--- src/rtl/lsu_pkg.sv ---
// Shared definitions for the load/store unit: RV32I funct3 codes, FSM encoding, default memory depth.
package lsu_pkg;

  localparam int unsigned XLEN                = 32;
  localparam int unsigned DEPTH_WORDS_DEFAULT = 1024;

  localparam logic [2:0] LB  = 3'b000;
  localparam logic [2:0] LH  = 3'b001;
  localparam logic [2:0] LW  = 3'b010;
  localparam logic [2:0] LBU = 3'b100;
  localparam logic [2:0] LHU = 3'b101;
  localparam logic [2:0] SB  = 3'b000;
  localparam logic [2:0] SH  = 3'b001;
  localparam logic [2:0] SW  = 3'b010;

  typedef enum logic [2:0] {
    ST_IDLE,
    ST_LOAD,
    ST_MERGE,
    ST_WRITE,
    ST_RESP
  } lsu_state_e;

endpackage

--- src/rtl/lsu_align.sv ---
// Combinational byte/halfword extraction for loads and read-modify-write merge for sub-word stores.
module lsu_align
  import lsu_pkg::*;
#(
  parameter int unsigned WIDTH = XLEN
) (
  input  logic [2:0]       funct3,
  input  logic [1:0]       byte_off,
  input  logic [WIDTH-1:0] word,
  input  logic [WIDTH-1:0] wdata,
  output logic [WIDTH-1:0] load_c,
  output logic [WIDTH-1:0] merge_c
);

  logic [7:0]  sel_byte;
  logic [15:0] sel_half;
  logic        sign;

  always_comb begin
    sel_byte = word[7:0];
    case (byte_off)
      2'd1:    sel_byte = word[15:8];
      2'd2:    sel_byte = word[23:16];
      2'd3:    sel_byte = word[31:24];
      default: sel_byte = word[7:0];
    endcase
    sel_half = byte_off[1] ? word[31:16] : word[15:0];
    // funct3[2] set means the unsigned (LBU/LHU) variant
    sign     = ~funct3[2];

    case (funct3[1:0])
      2'b00:   load_c = {{(WIDTH-8){sign & sel_byte[7]}}, sel_byte};
      2'b01:   load_c = {{(WIDTH-16){sign & sel_half[15]}}, sel_half};
      default: load_c = word;
    endcase
  end

  always_comb begin
    merge_c = word;
    case (funct3[1:0])
      2'b00: begin
        case (byte_off)
          2'd0:    merge_c[7:0]   = wdata[7:0];
          2'd1:    merge_c[15:8]  = wdata[7:0];
          2'd2:    merge_c[23:16] = wdata[7:0];
          default: merge_c[31:24] = wdata[7:0];
        endcase
      end
      2'b01: begin
        if (byte_off[1]) merge_c[31:16] = wdata[15:0];
        else             merge_c[15:0]  = wdata[15:0];
      end
      default: merge_c = wdata;
    endcase
  end

endmodule

--- src/rtl/load_store_unit.sv ---
// Load/store unit between the EX stage and a word-addressed data memory; sub-word stores use read-modify-write.
module load_store_unit
  import lsu_pkg::*;
#(
  parameter int unsigned WIDTH       = XLEN,
  parameter int unsigned DEPTH_WORDS = DEPTH_WORDS_DEFAULT
) (
  input  logic             clk,
  input  logic             rst,
  input  logic             req_valid,
  output logic             req_ready,
  input  logic             req_write,
  input  logic [2:0]       req_funct3,
  input  logic [WIDTH-1:0] req_addr,
  input  logic [WIDTH-1:0] req_wdata,
  output logic             resp_valid,
  output logic [WIDTH-1:0] resp_rdata,
  output logic             resp_fault,
  output logic [WIDTH-1:0] mem_address,
  output logic [WIDTH-1:0] mem_data_write,
  output logic             mem_MemWrite,
  output logic             mem_MemRead,
  input  logic [WIDTH-1:0] mem_data_read
);

  localparam int unsigned      IDX_W     = WIDTH - 2;
  localparam logic [IDX_W-1:0] DEPTH_IDX = IDX_W'(DEPTH_WORDS);

  lsu_state_e       state_q, state_d;
  logic [WIDTH-1:0] addr_q, wdata_q, addr_n, wdata_n;
  logic [2:0]       funct3_q;
  logic             write_q;
  logic             take, funct_bad, misalign, fault_c, busy_n;
  logic [WIDTH-1:0] load_c, merge_c;
  logic [WIDTH-1:0] mem_address_d, mem_wdata_d, resp_rdata_d;
  logic             mem_read_d, mem_write_d, resp_valid_d, resp_fault_d, ready_d;

  lsu_align #(.WIDTH(WIDTH)) u_align (
    .funct3   (funct3_q),
    .byte_off (addr_q[1:0]),
    .word     (mem_data_read),
    .wdata    (wdata_q),
    .load_c   (load_c),
    .merge_c  (merge_c)
  );

  // Reject illegal encodings, misaligned halfword/word accesses and out-of-range word indices
  always_comb begin
    if (req_write) funct_bad = !(req_funct3 inside {SB, SH, SW});
    else           funct_bad = !(req_funct3 inside {LB, LH, LW, LBU, LHU});
    misalign = ((req_funct3[1:0] == 2'b01) && req_addr[0]) ||
               ((req_funct3[1:0] == 2'b10) && (req_addr[1:0] != 2'b00));
    fault_c  = funct_bad || misalign || (req_addr[WIDTH-1:2] >= DEPTH_IDX);
  end

  // Next state plus next values of every registered output
  always_comb begin
    state_d = state_q;
    take    = 1'b0;
    case (state_q)
      ST_IDLE: begin
        if (req_valid) begin
          take = 1'b1;
          if (fault_c)              state_d = ST_RESP;
          else if (!req_write)      state_d = ST_LOAD;
          else if (req_funct3 == SW) state_d = ST_WRITE;
          else                      state_d = ST_MERGE;
        end
      end
      ST_LOAD:  state_d = ST_RESP;
      ST_MERGE: state_d = ST_WRITE;
      ST_WRITE: state_d = ST_RESP;
      ST_RESP:  state_d = ST_IDLE;
      default:  state_d = ST_IDLE;
    endcase

    addr_n  = take ? req_addr  : addr_q;
    wdata_n = take ? req_wdata : wdata_q;
    busy_n  = state_d inside {ST_LOAD, ST_MERGE, ST_WRITE};

    mem_address_d = busy_n ? {2'b00, addr_n[WIDTH-1:2]} : '0;
    mem_read_d    = state_d inside {ST_LOAD, ST_MERGE};
    mem_write_d   = (state_d == ST_WRITE);
    mem_wdata_d   = '0;
    if (state_d == ST_WRITE) mem_wdata_d = (state_q == ST_MERGE) ? merge_c : wdata_n;

    resp_valid_d = (state_d == ST_RESP);
    resp_fault_d = take && fault_c;
    resp_rdata_d = ((state_q == ST_LOAD) && !write_q) ? load_c : '0;
    ready_d      = (state_d == ST_IDLE);
  end

  always_ff @(posedge clk or posedge rst) begin
    if (rst) begin
      state_q        <= ST_IDLE;
      addr_q         <= '0;
      wdata_q        <= '0;
      funct3_q       <= '0;
      write_q        <= 1'b0;
      req_ready      <= 1'b1;
      resp_valid     <= 1'b0;
      resp_fault     <= 1'b0;
      resp_rdata     <= '0;
      mem_address    <= '0;
      mem_data_write <= '0;
      mem_MemRead    <= 1'b0;
      mem_MemWrite   <= 1'b0;
    end else begin
      state_q <= state_d;
      if (take) begin
        addr_q   <= req_addr;
        wdata_q  <= req_wdata;
        funct3_q <= req_funct3;
        write_q  <= req_write;
      end
      req_ready      <= ready_d;
      resp_valid     <= resp_valid_d;
      resp_fault     <= resp_fault_d;
      resp_rdata     <= resp_rdata_d;
      mem_address    <= mem_address_d;
      mem_data_write <= mem_wdata_d;
      mem_MemRead    <= mem_read_d;
      mem_MemWrite   <= mem_write_d;
    end
  end

endmodule

--- config.mk ---
export PLATFORM = asap7
export DESIGN_NAME = load_store_unit
export DESIGN_NICKNAME = d
export VERILOG_FILES = /design/src/rtl/lsu_pkg.sv /design/src/rtl/lsu_align.sv /design/src/rtl/load_store_unit.sv
export SDC_FILE = /design/constraint.sdc
export NUM_CORES = 1
export LEC_CHECK = 0
export BUFFER_PORTS_ARGS = -buffer_cell BUFx2_ASAP7_75t_R
export CORE_ASPECT_RATIO = 2
export CORE_MARGIN = 0.75
export CORE_UTILIZATION = 55
export CORNER = BC
export CTS_CLUSTER_SIZE = 16
export DETAILED_ROUTE_END_ITERATION = 12
export HOLD_SLACK_MARGIN = 15.0
export PLACE_DENSITY = 0.82
export SLEW_MARGIN = 20
export SYNTH_ARGS = -nofsm -noshare
export SYNTH_HDL_FRONTEND = slang
export SYNTH_SLANG_ARGS = --single-unit
--- constraint.sdc ---
# times in ps, capacitances in fF
create_clock -name clk -period 540 [get_ports clk]
set_input_delay 54 -clock clk [delete_from_list [all_inputs] [get_ports clk]]
set_output_delay 54 -clock clk [all_outputs]
set_load 2 [all_outputs]
; After elaboration in Yosys (flattened, before gate mapping)
; Index checks and enable logic that the tools add are counted.
[totals]
reg_bits = 170
out_inout_bits = 101
wordCells = 81
in_bits = 103
[op_classes]
n_mux = 24
eq_ne = 17
n_reduce_logical = 22
n_bitwise = 3
n_lt_le_gt_ge = 1
[ops]
columns = op, n
row1 = 2-to-1 mux 32 bit, 5
row2 = case mux 32 bit (2 select lines), 2
row3 = 2-to-1 mux 16 bit, 3
row4 = 2-to-1 mux 8 bit, 4
row5 = "greater-or-equal comparator 30 x 11 -> 1 bit, second input constant", 1
row6 = 2-to-1 mux 30 bit, 1
row7 = case mux 8 bit (3 select lines), 1
row8 = "equality test 3 x 2 -> 1 bit, second input constant", 5
row9 = "equality test 3 x 1 -> 1 bit, second input constant", 3
row10 = "equality test 3 bit, second input constant", 3
row11 = logical NOT 3 bit, 3
row12 = case mux 3 bit (3 select lines), 1
row13 = "equality test 2 x 1 -> 1 bit, second input constant", 3
row14 = "equality test 2 bit, second input constant", 3
row15 = 2-to-1 mux 3 bit, 2
row16 = nonzero test 3 bit, 2
row17 = nonzero test 5 bit, 1
row18 = logical AND 1 bit, 4
row19 = logical NOT 2 bit, 2
row20 = 2-to-1 mux 1 bit, 4
row21 = nonzero test 2 bit, 2
row22 = logical NOT 1 bit, 3
row23 = logical OR 1 bit, 3
row24 = OR reduction 3 bit, 1
row25 = 4 further kinds, 5

; Logic depth before layout (Yosys ltp)
; Gate-level depths: netlist (run 1).
[logic_depth]
word_depth = 12
mapped_depth = 7
depth_no_buf = 5

; Hierarchy
; From an unflattened synthesis (run 1), not the netlist that was laid out.
[hier_totals]
hier_cells = 859
area_unflattened_um2 = 124.338
[by_module_without_submodules]
columns = module, seq_area_each_um2, cells_per_inst, instances, area_each_um2
row1 = load_store_unit, 64.065, 645, 1, 102.760
row2 = lsu_align, 0.000, 214, 1, 21.578

; Worst setup path after synthesis (run 1)
; Ideal clock, no wire load.
[synth_timing]
path_kind = input to register
startpoint = in req_addr[24]
endpoint = reg mem_data_write[10]
required_ps = 525.2
arrival_time_ps = 215.4
path_slack_ps = 309.8
n_path_buf = 1
setup_ps = 14.8
path_stages = 6
cell_sequence = OR4x1 -> OR5x1 -> OR5x1 -> OAI21x1 -> BUFx3 -> OA211x2
[synth_between]
elab_chain_len = 7
[synth_lines]
columns = element, line
row1 = start: declaration, load_store_unit.sv:14  ; input logic [WIDTH-1:0] req_addr,
row2 = greater-or-equal comparator 30 x 11 -> 1 bit, load_store_unit.sv:53  ; fault_c = funct_bad || misalign || (req_addr[WIDTH-1:2] >= DEPTH_IDX);
row3 = logical OR 1 bit, load_store_unit.sv:53
row4 = 2-to-1 mux 3 bit, load_store_unit.sv:64  ; if (fault_c) state_d = ST_RESP;
row5 = 2-to-1 mux 3 bit, load_store_unit.sv:62  ; if (req_valid) begin
row6 = case mux 3 bit (3 select lines), load_store_unit.sv:60  ; case (state_q)
row7 = equality test 3 x 2 -> 1 bit, load_store_unit.sv:85  ; if (state_d == ST_WRITE) mem_wdata_d = (state_q == ST_MERGE) ? merge_c : wdata_n;
row8 = 2-to-1 mux 32 bit, load_store_unit.sv:85
row9 = named net mem_wdata_d[10], load_store_unit.sv:35  ; logic [WIDTH-1:0] mem_address_d, mem_wdata_d, resp_rdata_d;
row10 = end signal: assignment, load_store_unit.sv:121  ; mem_data_write <= mem_wdata_d;
row11 = end: declaration, load_store_unit.sv:20  ; output logic [WIDTH-1:0] mem_data_write,
; The timed path passes the listed nets, and every way through them passes these cells.
; A chain may end at the register's enable or synchronous reset.

; Final worst setup path (run 1)
[layout_timing]
startpoint = reg funct3_q[1]
endpoint = reg resp_rdata[25]
[layout_between]
elab_chain_len = 3
word_cells_on_any_way = 4
classes_between = eq/ne (1) / mux (2) / reduce/logical (1)
[layout_lines]
columns = element, line
row1 = start: declaration, load_store_unit.sv:31  ; logic [2:0] funct3_q;
row2 = start signal: assignment, load_store_unit.sv:113  ; funct3_q <= req_funct3;
row3 = equality test 2 x 1 -> 1 bit / logical NOT 2 bit (equally long branches), lsu_align.sv:31  ; case (funct3[1:0])
row4 = case mux 32 bit (2 select lines) *, lsu_align.sv:31
row5 = 2-to-1 mux 32 bit *, load_store_unit.sv:89  ; resp_rdata_d = ((state_q == ST_LOAD) && !write_q) ? load_c : '0;
row6 = named net resp_rdata_d[25], load_store_unit.sv:35
row7 = end signal: assignment, load_store_unit.sv:119  ; resp_rdata <= resp_rdata_d;
row8 = end: declaration, load_store_unit.sv:17  ; output logic [WIDTH-1:0] resp_rdata,
; The timed path passes the listed nets; every way through them passes the cells marked *.

==> results of run 1 <==
==> repair_timing <==
action,in CTS,in global routing
setup buffers,0,0
hold buffers,63,18
endpoints found under the hold margin,60,18
==> cells in the mapped netlist (all sizes together) <==
| master | number | area (um2) |
|---|---|---|
| TIELO | 1 | 0.0437 |
| AND4 | 1 | 0.117 |
| OR5 | 2 | 0.233 |
| NOR2 | 49 | 4.29 |
| AOI21 | 2 | 0.233 |
| AO22 | 14 | 1.84 |
| BUF | 49 | 3.76 |
| AO21 | 89 | 7.79 |
| AO32 | 15 | 1.75 |
| NAND2 | 14 | 1.22 |
| INV | 127 | 5.55 |
| AND3 | 15 | 1.31 |
| AOI22 | 1 | 0.146 |
| OA211 | 37 | 4.32 |
| OAI21 | 21 | 2.45 |
| AO221 | 8 | 1.17 |
| OR3 | 3 | 0.262 |
| TIEHI | 1 | 0.0437 |
| AO222 | 7 | 1.22 |
| DFFASRHQN | 169 | 64.1 |
| OR4 | 8 | 0.816 |
| OR2 | 32 | 2.80 |
| AND2 | 81 | 7.09 |
| OA21 | 43 | 4.39 |
==> through the flow <==
| step | instance area [um2] | instances | utilization | total power, mW |
|---|---|---|---|---|
| after floorplan | 124 | 958 | - | 0.530 |
| after global placement | 140 | 1266 | 0.665 | 0.562 |
| after detailed placement | 140 | 1266 | 0.665 | 0.566 |
| after CTS | 150 | 1361 | 0.712 | 0.986 |
| after global routing | 151 | 1379 | 0.719 | 1.02 |
| final | 151 | 1379 | 0.719 | 0.991 |
==> placed cells by master (no fill, tap or decap), drive strengths merged, types with 14 or more instances in the layout <==
| master | n |
|---|---|
| DFFASRHQN | 169 |
| AO22 | 14 |
| AND3 | 15 |
| OA211 | 37 |
| NOR2 | 49 |
| OR2 | 32 |
| TIEHI | 169 |
| NAND2 | 14 |
| AO21 | 89 |
| AND2 | 81 |
| AO32 | 15 |
| BUF | 308 |
| INV | 136 |
| OAI21 | 21 |
| OA21 | 43 |
==> state kept, by name (all words and copies together), names as in the netlist, 2 cells and up <==
| signal | count |
|---|---|
| wdata_q | 32 |
| state_q | 2 |
| resp_rdata | 32 |
| mem_data_write | 32 |
| mem_address | 30 |
| funct3_q | 3 |
| addr_q | 32 |
==> power by group through the flow <==
stage	logic (mW)	clock network [mW]	registers, mW
5_1_grt	0.223	0.430	0.362
4_1_cts	0.208	0.417	0.361
2_1_floorplan	0.169	0	0.361
3_5_place_dp	0.197	0	0.368
3_3_place_gp	0.195	0	0.368
6_report	0.214	0.415	0.361
==> worst max-delay path by stage <==
| stage | startpoint | end | slack, ps | depth (start not counted) |
|---|---|---|---|---|
| finish | funct3_q[1] | resp_rdata[25] | 193 | 4 |
| CTS | funct3_q[1] | resp_rdata[25] | 196 | 4 |
| global placement | funct3_q[1] | resp_rdata[23] | 207 | 4 |
| detailed placement | funct3_q[1] | resp_rdata[23] | 199 | 4 |
| global route | funct3_q[1] | resp_rdata[25] | 182 | 4 |
| floorplan | rst | req_ready | 48 | 1 |
==> metal layers <==
metal  wire [um]  part of all wire
M2           798              0.29
M3          1430              0.53
M4           344              0.13
M5           145             0.053
M6             0                 0
M7             0                 0
==> layout make-up <==
cell class | instances | area share
Clock buffer | 22 | 0.0275
Clock inverter | 10 | 0.00771
Inverter | 127 | 0.0369
Multi-Input combinational cell | 442 | 0.287
Sequential cell | 169 | 0.423
Tap cell | 152 | 0.0293
Tie cell | 171 | 0.0494
Timing Repair Buffer | 286 | 0.139
==> worst reg2reg max path, delay by kind of cell (launching register included) <==
kind / cells / stage delay, ps
buffers and inverters: 1 / 85
AO/OA/AOI/OAI: 2 / 73
flip-flops: 1 / 121
AND/OR/NAND/NOR: 1 / 54
==> cells by family after synthesis <==
logic type             Yosys count  share of synthesized area
flip-flops                     169                      0.548
other                            2                   0.000748
buffers and inverters          176                     0.0797
AO/OA/AOI/OAI                  237                      0.216
AND/OR/NAND/NOR                205                      0.155
==> results.toml, run 1 <==
[critical_path]
critical_path.max_fanout = 30
r2r_cells = 4
worstPathCellList = "INVx1 > OR4x1 > AOI21x1 > OA21x2"
crit_path_max_incr_delay_ps = 121
worstReg2RegStart = "funct3_q[1]"
crit_type = "flip-flop to flip-flop"
rr_endpoint = "resp_rdata[25]"
setup.worst_path.start_class = "flip-flop"
r2r_setup_slack_ps = 193
critPathRequiredTime_ps = 588
crit_path_top_delay_cell = "DFFASRHQNx1"
crit_path_end_kind = "flip-flop"
path_buf_inv = 1
cp.arrival_ps = 395
cpLargestDelayFamily = "flip-flops"

[sta]
slew_headroom = 0.325
clock.fmax_mhz = 2880
slew_violations = 0
holdWs_ps = 17.2
finClkSkew_ps = 3.59
period_share = 0.642
hold_viol_final = 0
setup_viol = 0
fin_ws_ps = 193
rsz0062_at_grt = "no"
worstMarginPinSlew_ps = 216
fin_crit_ps = 347
setup_tns_ps = 0

[pwr]
combPwrFrac = 0.216
p_per_area_mw_per_mm2 = 6550
cellLeakagePower_nw = 73.0
p_switching_mw = 0.326
max-vdd-ir-drop_mv = 3.90
p_int_mw = 0.665
seq_power_share = 0.365
p_clk_frac = 0.419
swShare = 0.329

[layout]
multi_input_area_um2 = 43.4
areaGrowthSynthToFinish_pct = 29.4
layout-drive-gt1-share = 0.424
regArea_um2 = 64.1
nFillCells = 1016
antenna_cells = 0
nets = 1317

[floorplanning]
row_count = 76
coreArea_um2 = 211
dieHeight_um = 22.1
fp.dieArea_um2 = 261
start_util = 0.555
io_pins = 204
die_w_um = 11.8

[synth]
syn_avg_cell_area_um2 = 0.148
ys_seq_elements = 169
yosysSeqAreaShare = 0.548
synthCells = 789
ys_warn_count = 1
synth.distinct_cells = 27
synthesis.area_um2 = 117

[place]
gp_congestion = 0.610
portBuffers = 201
dp_hpwl_um = 1950
place_ws_ps = 199

[cts]
clkTransAtPathRegs_ps = 13
clock_sinks = 169
clock-root-buffer = "BUFx4"
clock_latency_ps = 63
htreeDepth = 4
post_cts_resize_count = 0
cts_tree = "built"
cts_buffers = 17
clock_path_buffers = 2

[worst_hold_path]
min-delay-start = "req_wdata[8]"
whs_endpoint = "wdata_q[8]"
hp-class = "input port to flip-flop"
whs_path_depth = 3

[grt]
grt_max_degree = 70
grt_use_m3 = 0.276
grt_overflow = 0
grt_pass1_wl_um = 4200
grt_use_m2 = 0.265
grtUsagem4 = 0.0379
first_global_vias = 8482
grt_use_total = 0.128
grt_busiest_layer = "M3"

[detailed_routing]
totalWireLength_um = 2710
wire_per_inst_um = 1.97
route.detailed.drc = 0
drtIter0Drc = 255
drtAntennaViolNets = 0
vias = 8874
vias_per_cell = 6.44
drt-pass1-iter-count = 4

[status]
outcome = "finished clean"

[flow_run]
maxCapViolations = 0
(Power assumes the default switching activity.)
==> inputs of run 2 (changes only) <==
Settings changed: ABC_AREA set to 1, PLACE_DENSITY 0.82 to 0.8.
Clock period 540 ps to 330 ps, I/O delays scaled along.
==> results.toml, run 2 <==
[status]
outcome = "finished clean"

[critical_path]
cpLargestDelayFamily = "simple AND/OR/NAND/NOR gates"
setup.worst_path.start_class = "flip-flop"
critPathRequiredTime_ps = 383
path_buf_inv = 1
crit_path_end_kind = "flip-flop"
cp.arrival_ps = 345
crit_path_max_incr_delay_ps = 78
crit_path_top_delay_cell = "DFFASRHQNx1"
critical_path.max_fanout = 18
worstPathCellList = "NAND2x2 > NOR2x1 > AO21x1 > AO221x1 > BUFx2 > AND2x2"
crit_type = "flip-flop to flip-flop"

[sta]
fin_crit_ps = 292
rsz0062_at_grt = "no"
setup_viol = 0
slew_violations = 0
clock.fmax_mhz = 3430
setup_tns_ps = 0
period_share = 0.883
worstMarginPinSlew_ps = 146
hold_viol_final = 0
finClkSkew_ps = 4.84
slew_headroom = 0.543

[synth]
yosysTopAreaCell = "DFFASRHQNx1"
synthArstFlopShare = 1.00
ys_seq_elements = 169
synthSimpleGateAreaFrac = 0.183
synth_compound_area_frac = 0.233
synthCells = 1045
ys_top_cells_by_count = "INVx1 (242), DFFASRHQNx1 (169), AO21x1 (115)"
synthesis.area_um2 = 138
synth_area_leaders = "DFFASRHQNx1 (46%), INVx1 (7.7%), AO21x1 (7.3%), AOI21x1 (6.3%), NOR2x1 (5.3%)"
syn_avg_cell_area_um2 = 0.132
yosys.area_share.adder = 0
yosysSeqAreaShare = 0.465
ys_warn_count = 1
synth_xor_area_frac = 0.00116
synth_top_flop_cell = "DFFASRHQNx1"
synth.distinct_cells = 30
synth.most_common_cell = "INVx1"
synth_top_area_frac = 0.465
synth_comb_area_leader = "compound AO/OA/AOI/OAI gates"

[detailed_routing]
vias = 10900
wire_per_inst_um = 1.87
drtIter0Drc = 192
drtAntennaViolNets = 0
totalWireLength_um = 3370
route.detailed.drc = 0
drt-pass1-iter-count = 4
vias_per_cell = 6.08

[layout]
regArea_um2 = 64.1
nFillCells = 1178
multi_input_area_um2 = 57.6
nets = 1725
post-route-util = 0.754
layout-drive-gt1-share = 0.377
areaGrowthSynthToFinish_pct = 35.4
antenna_cells = 0
final_cell_mix = "BUFx2 (437), INVx1 (241), DFFASRHQNx1 (169), TIEHIx1 (169), AO21x1 (115)"
final_common_cell = "BUFx2"
finalInstanceArea_um2 = 187

[pwr]
p_switching_mw = 0.730
max-vdd-ir-drop_mv = 8.52
swShare = 0.355
p_int_mw = 1.33
combPwrFrac = 0.269
seq_power_share = 0.291
cellLeakagePower_nw = 87.1
p_per_area_mw_per_mm2 = 11000
p_clk_frac = 0.439

[floorplanning]
start_util = 0.557
coreArea_um2 = 247
dieHeight_um = 23.9
io_pins = 204
row_count = 82
fp.dieArea_um2 = 303
die_w_um = 12.7

[cts]
clock_latency_ps = 60
htreeDepth = 4
clock_sinks = 169
cts_tree = "built"
post_cts_resize_count = 0
clkTransAtPathRegs_ps = 12
cts_buffers = 17
clock_path_buffers = 2
clock-root-buffer = "BUFx8"

[place]
placed_area_um2 = 161
gp_congestion = 0.577
portBuffers = 201
dp_hpwl_um = 2320

[grt]
grt_use_total = 0.139
first_global_vias = 11000
grt_pass1_wl_um = 5350
grt_max_degree = 56
grt_overflow = 0

[worst_hold_path]
hp-class = "input port to flip-flop"

[flow_run]
maxCapViolations = 0
-- run 2: power groups by stage --
stage | clock [mW] | sequential (mW) | combinational (mW)
after floorplan | 0 | 0.591 | 0.422
after global placement | 0 | 0.609 | 0.469
after detailed placement | 0 | 0.609 | 0.473
after CTS | 0.907 | 0.598 | 0.545
after global routing | 0.932 | 0.600 | 0.576
final | 0.903 | 0.599 | 0.554
-- run 2: cell families (layout without fill, tap and decap cells) --
group | Yosys count | in the layout
other | 2 | 171
AND/OR/NAND/NOR | 258 | 258
buffers and inverters | 313 | 734
XOR/XNOR | 1 | 1
flip-flops | 169 | 169
AO/OA/AOI/OAI | 302 | 302
-- run 2: final cells by class --
cell class                      instances  share of cell area
Sequential cell                       169               0.343
Tie cell                              171              0.0401
Inverter                              247              0.0585
Timing Repair Buffer                  455               0.181
Clock inverter                         14              0.0140
Tap cell                              164              0.0256
Clock buffer                           18              0.0297
Multi-Input combinational cell        561               0.308
-- run 2: worst paths after layout --
| path | start | end | slack, ps | depth (start not counted) |
|---|---|---|---|---|
| max | funct3_q[1] | resp_rdata[3] | 38 | 6 |
| min | mem_data_read[31] | resp_rdata[31] | 17 | 5 |
| max reg2reg | funct3_q[1] | resp_rdata[3] | 38 | 6 |
| min reg2reg | write_q | write_q | 52 | 2 |
| max in group asynchronous | rst | addr_q[22] | 224 | 5 |
| min in group asynchronous | rst | wdata_q[31] | 21 | 4 |
-- run 2: repair_timing --
| action | in CTS | in global routing |
|---|---|---|
| hold buffers | 236 | 0 |
| endpoints found under the setup margin | 0 | 0 |
| setup buffers | 0 | 0 |
| endpoints found under the hold margin | 195 | 0 |
-- run 2: worst reg2reg max path: stages (launching register included) --
cell,delay (ps)
DFFASRHQNx1,78
NAND2x2,51
NOR2x1,63
AO21x1,40
AO221x1,26
BUFx2,14
AND2x2,14
-- run 2: stage by stage --
| step | power, mW | setup WS, ps | hold WS, ps | cells |
|---|---|---|---|---|
| 3_5_place_dp | 1.08 | 59.5 | 49.9 | 1531 |
| 2_1_floorplan | 1.01 | 74.9 | 34.9 | 1214 |
| 4_1_cts | 2.05 | 43.9 | 15.5 | 1799 |
| 3_3_place_gp | 1.08 | 61.6 | 49.5 | 1531 |
| 5_1_grt | 2.11 | 32.5 | 16.2 | 1799 |
| 6_report | 2.06 | 38.5 | 17.5 | 1799 |
-- run 2: metal layers --
metal  global-route usage  vias to the layer above  wire length (um)  share of wire
M7                      0                        -                 0              0
M6                      0                        0                 0              0
M5                 0.0376                        0               112          0.033
M4                 0.0323                      111               331          0.098
M3                  0.348                      778              2010           0.60
M2                  0.250                     5848               913           0.27
M1                      -                     4201                 -              -
==> inputs of run 3 (changes only) <==
Settings changed: PLACE_DENSITY 0.8 to 0.79.
==> results.toml, run 3 (synthesized netlist as in run 2, its figures left out) <==
[pwr]
power_mw = 2.08
max-vdd-ir-drop_mv = 12.1
p_switching_mw = 0.696
combPwrFrac = 0.268
swShare = 0.334
seq_power_share = 0.286
p_clk_frac = 0.446
p_per_area_mw_per_mm2 = 11200
p_int_mw = 1.39
cellLeakagePower_nw = 88.2

[sta]
fin_ws_ps = 66.1
finClkSkew_ps = 5.45
worstMarginPinSlew_ps = 169
setup_tns_ps = 0
clock.fmax_mhz = 3790
period_share = 0.800
rsz0062_at_grt = "no"
slew_violations = 0
fin_crit_ps = 264
setup_viol = 0
hold_viol_final = 0
slew_headroom = 0.470

[cts]
htreeDepth = 4
clock_sinks = 169
cts_buffers = 17
clock-root-buffer = "BUFx8"
cts_tree = "built"
post_cts_resize_count = 0
clkTransAtPathRegs_ps = 12
clock_latency_ps = 61
clock_path_buffers = 2

[critical_path]
critPathRequiredTime_ps = 372
crit_path_top_delay_cell = "OAI21x1"
setup.worst_path.start_class = "flip-flop"
crit_path_end_kind = "flip-flop"
critical_path.max_fanout = 27
crit_type = "flip-flop to flip-flop"
crit_path_max_incr_delay_ps = 48
worstPathCellList = "BUFx3 > NAND2x2 > INVx3 > AO21x1 > AO21x1 > AOI21x1 > OAI21x1 > AOI21x1"
cp.arrival_ps = 306

[detailed_routing]
wire_per_inst_um = 1.86
vias = 10900
drt-pass1-iter-count = 4
drtAntennaViolNets = 0
drtIter0Drc = 108
totalWireLength_um = 3350
vias_per_cell = 6.06
route.detailed.drc = 0

[status]
outcome = "finished clean"

[layout]
areaGrowthSynthToFinish_pct = 35.2
final_common_cell = "BUFx2"
layout-drive-gt1-share = 0.379
finalInstanceArea_um2 = 186
final_cell_mix = "BUFx2 (435), INVx1 (241), DFFASRHQNx1 (169), TIEHIx1 (169), AO21x1 (115)"
nets = 1729
antenna_cells = 0

[grt]
first_global_vias = 10700
grt_pass1_wl_um = 5300
grt_max_degree = 61
grt_overflow = 0
grt_use_total = 0.139

[flow_run]
maxCapViolations = 0

[place]
portBuffers = 201
place_ws_ps = 78.1
placed_area_um2 = 162
gp_congestion = 0.591
dp_hpwl_um = 2350

[floorplanning]
dieHeight_um = 23.9
coreArea_um2 = 247
die_w_um = 12.7
row_count = 82
fp.dieArea_um2 = 303
io_pins = 204
start_util = 0.557

[worst_hold_path]
hp-class = "input port to flip-flop"
[run 3: through the flow]
stage               utilization  cells  hold slack (ps)
detailed placement        0.655   1538             49.9
global placement          0.655   1538             49.5
global route              0.753   1803             15.9
CTS                       0.753   1802             15.2
finish                    0.753   1803             17.3
floorplan                     -   1214             34.9
[run 3: layout make-up]
cell class | count | area (um2)
Timing Repair Buffer | 459 | 34.2
Tap cell | 164 | 4.78
Multi-Input combinational cell | 561 | 57.6
Inverter | 247 | 10.9
Clock inverter | 9 | 0.889
Sequential cell | 169 | 64.1
Clock buffer | 23 | 6.49
Tie cell | 171 | 7.48
Fill cell | 1209 | 61.1
[run 3: what timing repair did]
item / 4_1_cts / 5_1_grt
setup buffers: 0 / 0
hold buffers: 232 / 1
hold endpoints to repair: 206 / 4
[run 3: final timing paths]
| path | startpoint | end | slack (ps) | cells past startpoint |
|---|---|---|---|---|
| max | addr_q[1] | resp_rdata[19] | 66 | 8 |
| min | mem_data_read[6] | resp_rdata[6] | 17 | 4 |
| min reg2reg | write_q | write_q | 53 | 2 |
| min in group asynchronous | rst | resp_rdata[24] | 22 | 4 |
| max in group asynchronous | rst | mem_data_write[1] | 214 | 5 |
| max reg2reg | addr_q[1] | resp_rdata[19] | 66 | 8 |
[run 3: routing by layer]
layer,track usage,wire length (um)
M2,0.260,952
M3,0.334,1930
M4,0.0266,311
M5,0.0492,159
M6,0,0
M7,0,0
[run 3: power groups by stage]
stage	registers, mW	logic [mW]	clock network, mW
6_report	0.595	0.558	0.929
3_3_place_gp	0.606	0.476	0
2_1_floorplan	0.591	0.422	0
5_1_grt	0.597	0.582	0.959
4_1_cts	0.596	0.550	0.932
3_5_place_dp	0.606	0.480	0
[run 3: critical path, delay by kind of cell, from the launching register on]
kind	cells	cell delay (ps)
AO/OA/AOI/OAI	5	117
buffers and inverters	2	51
flip-flops	1	44
AND/OR/NAND/NOR	1	25
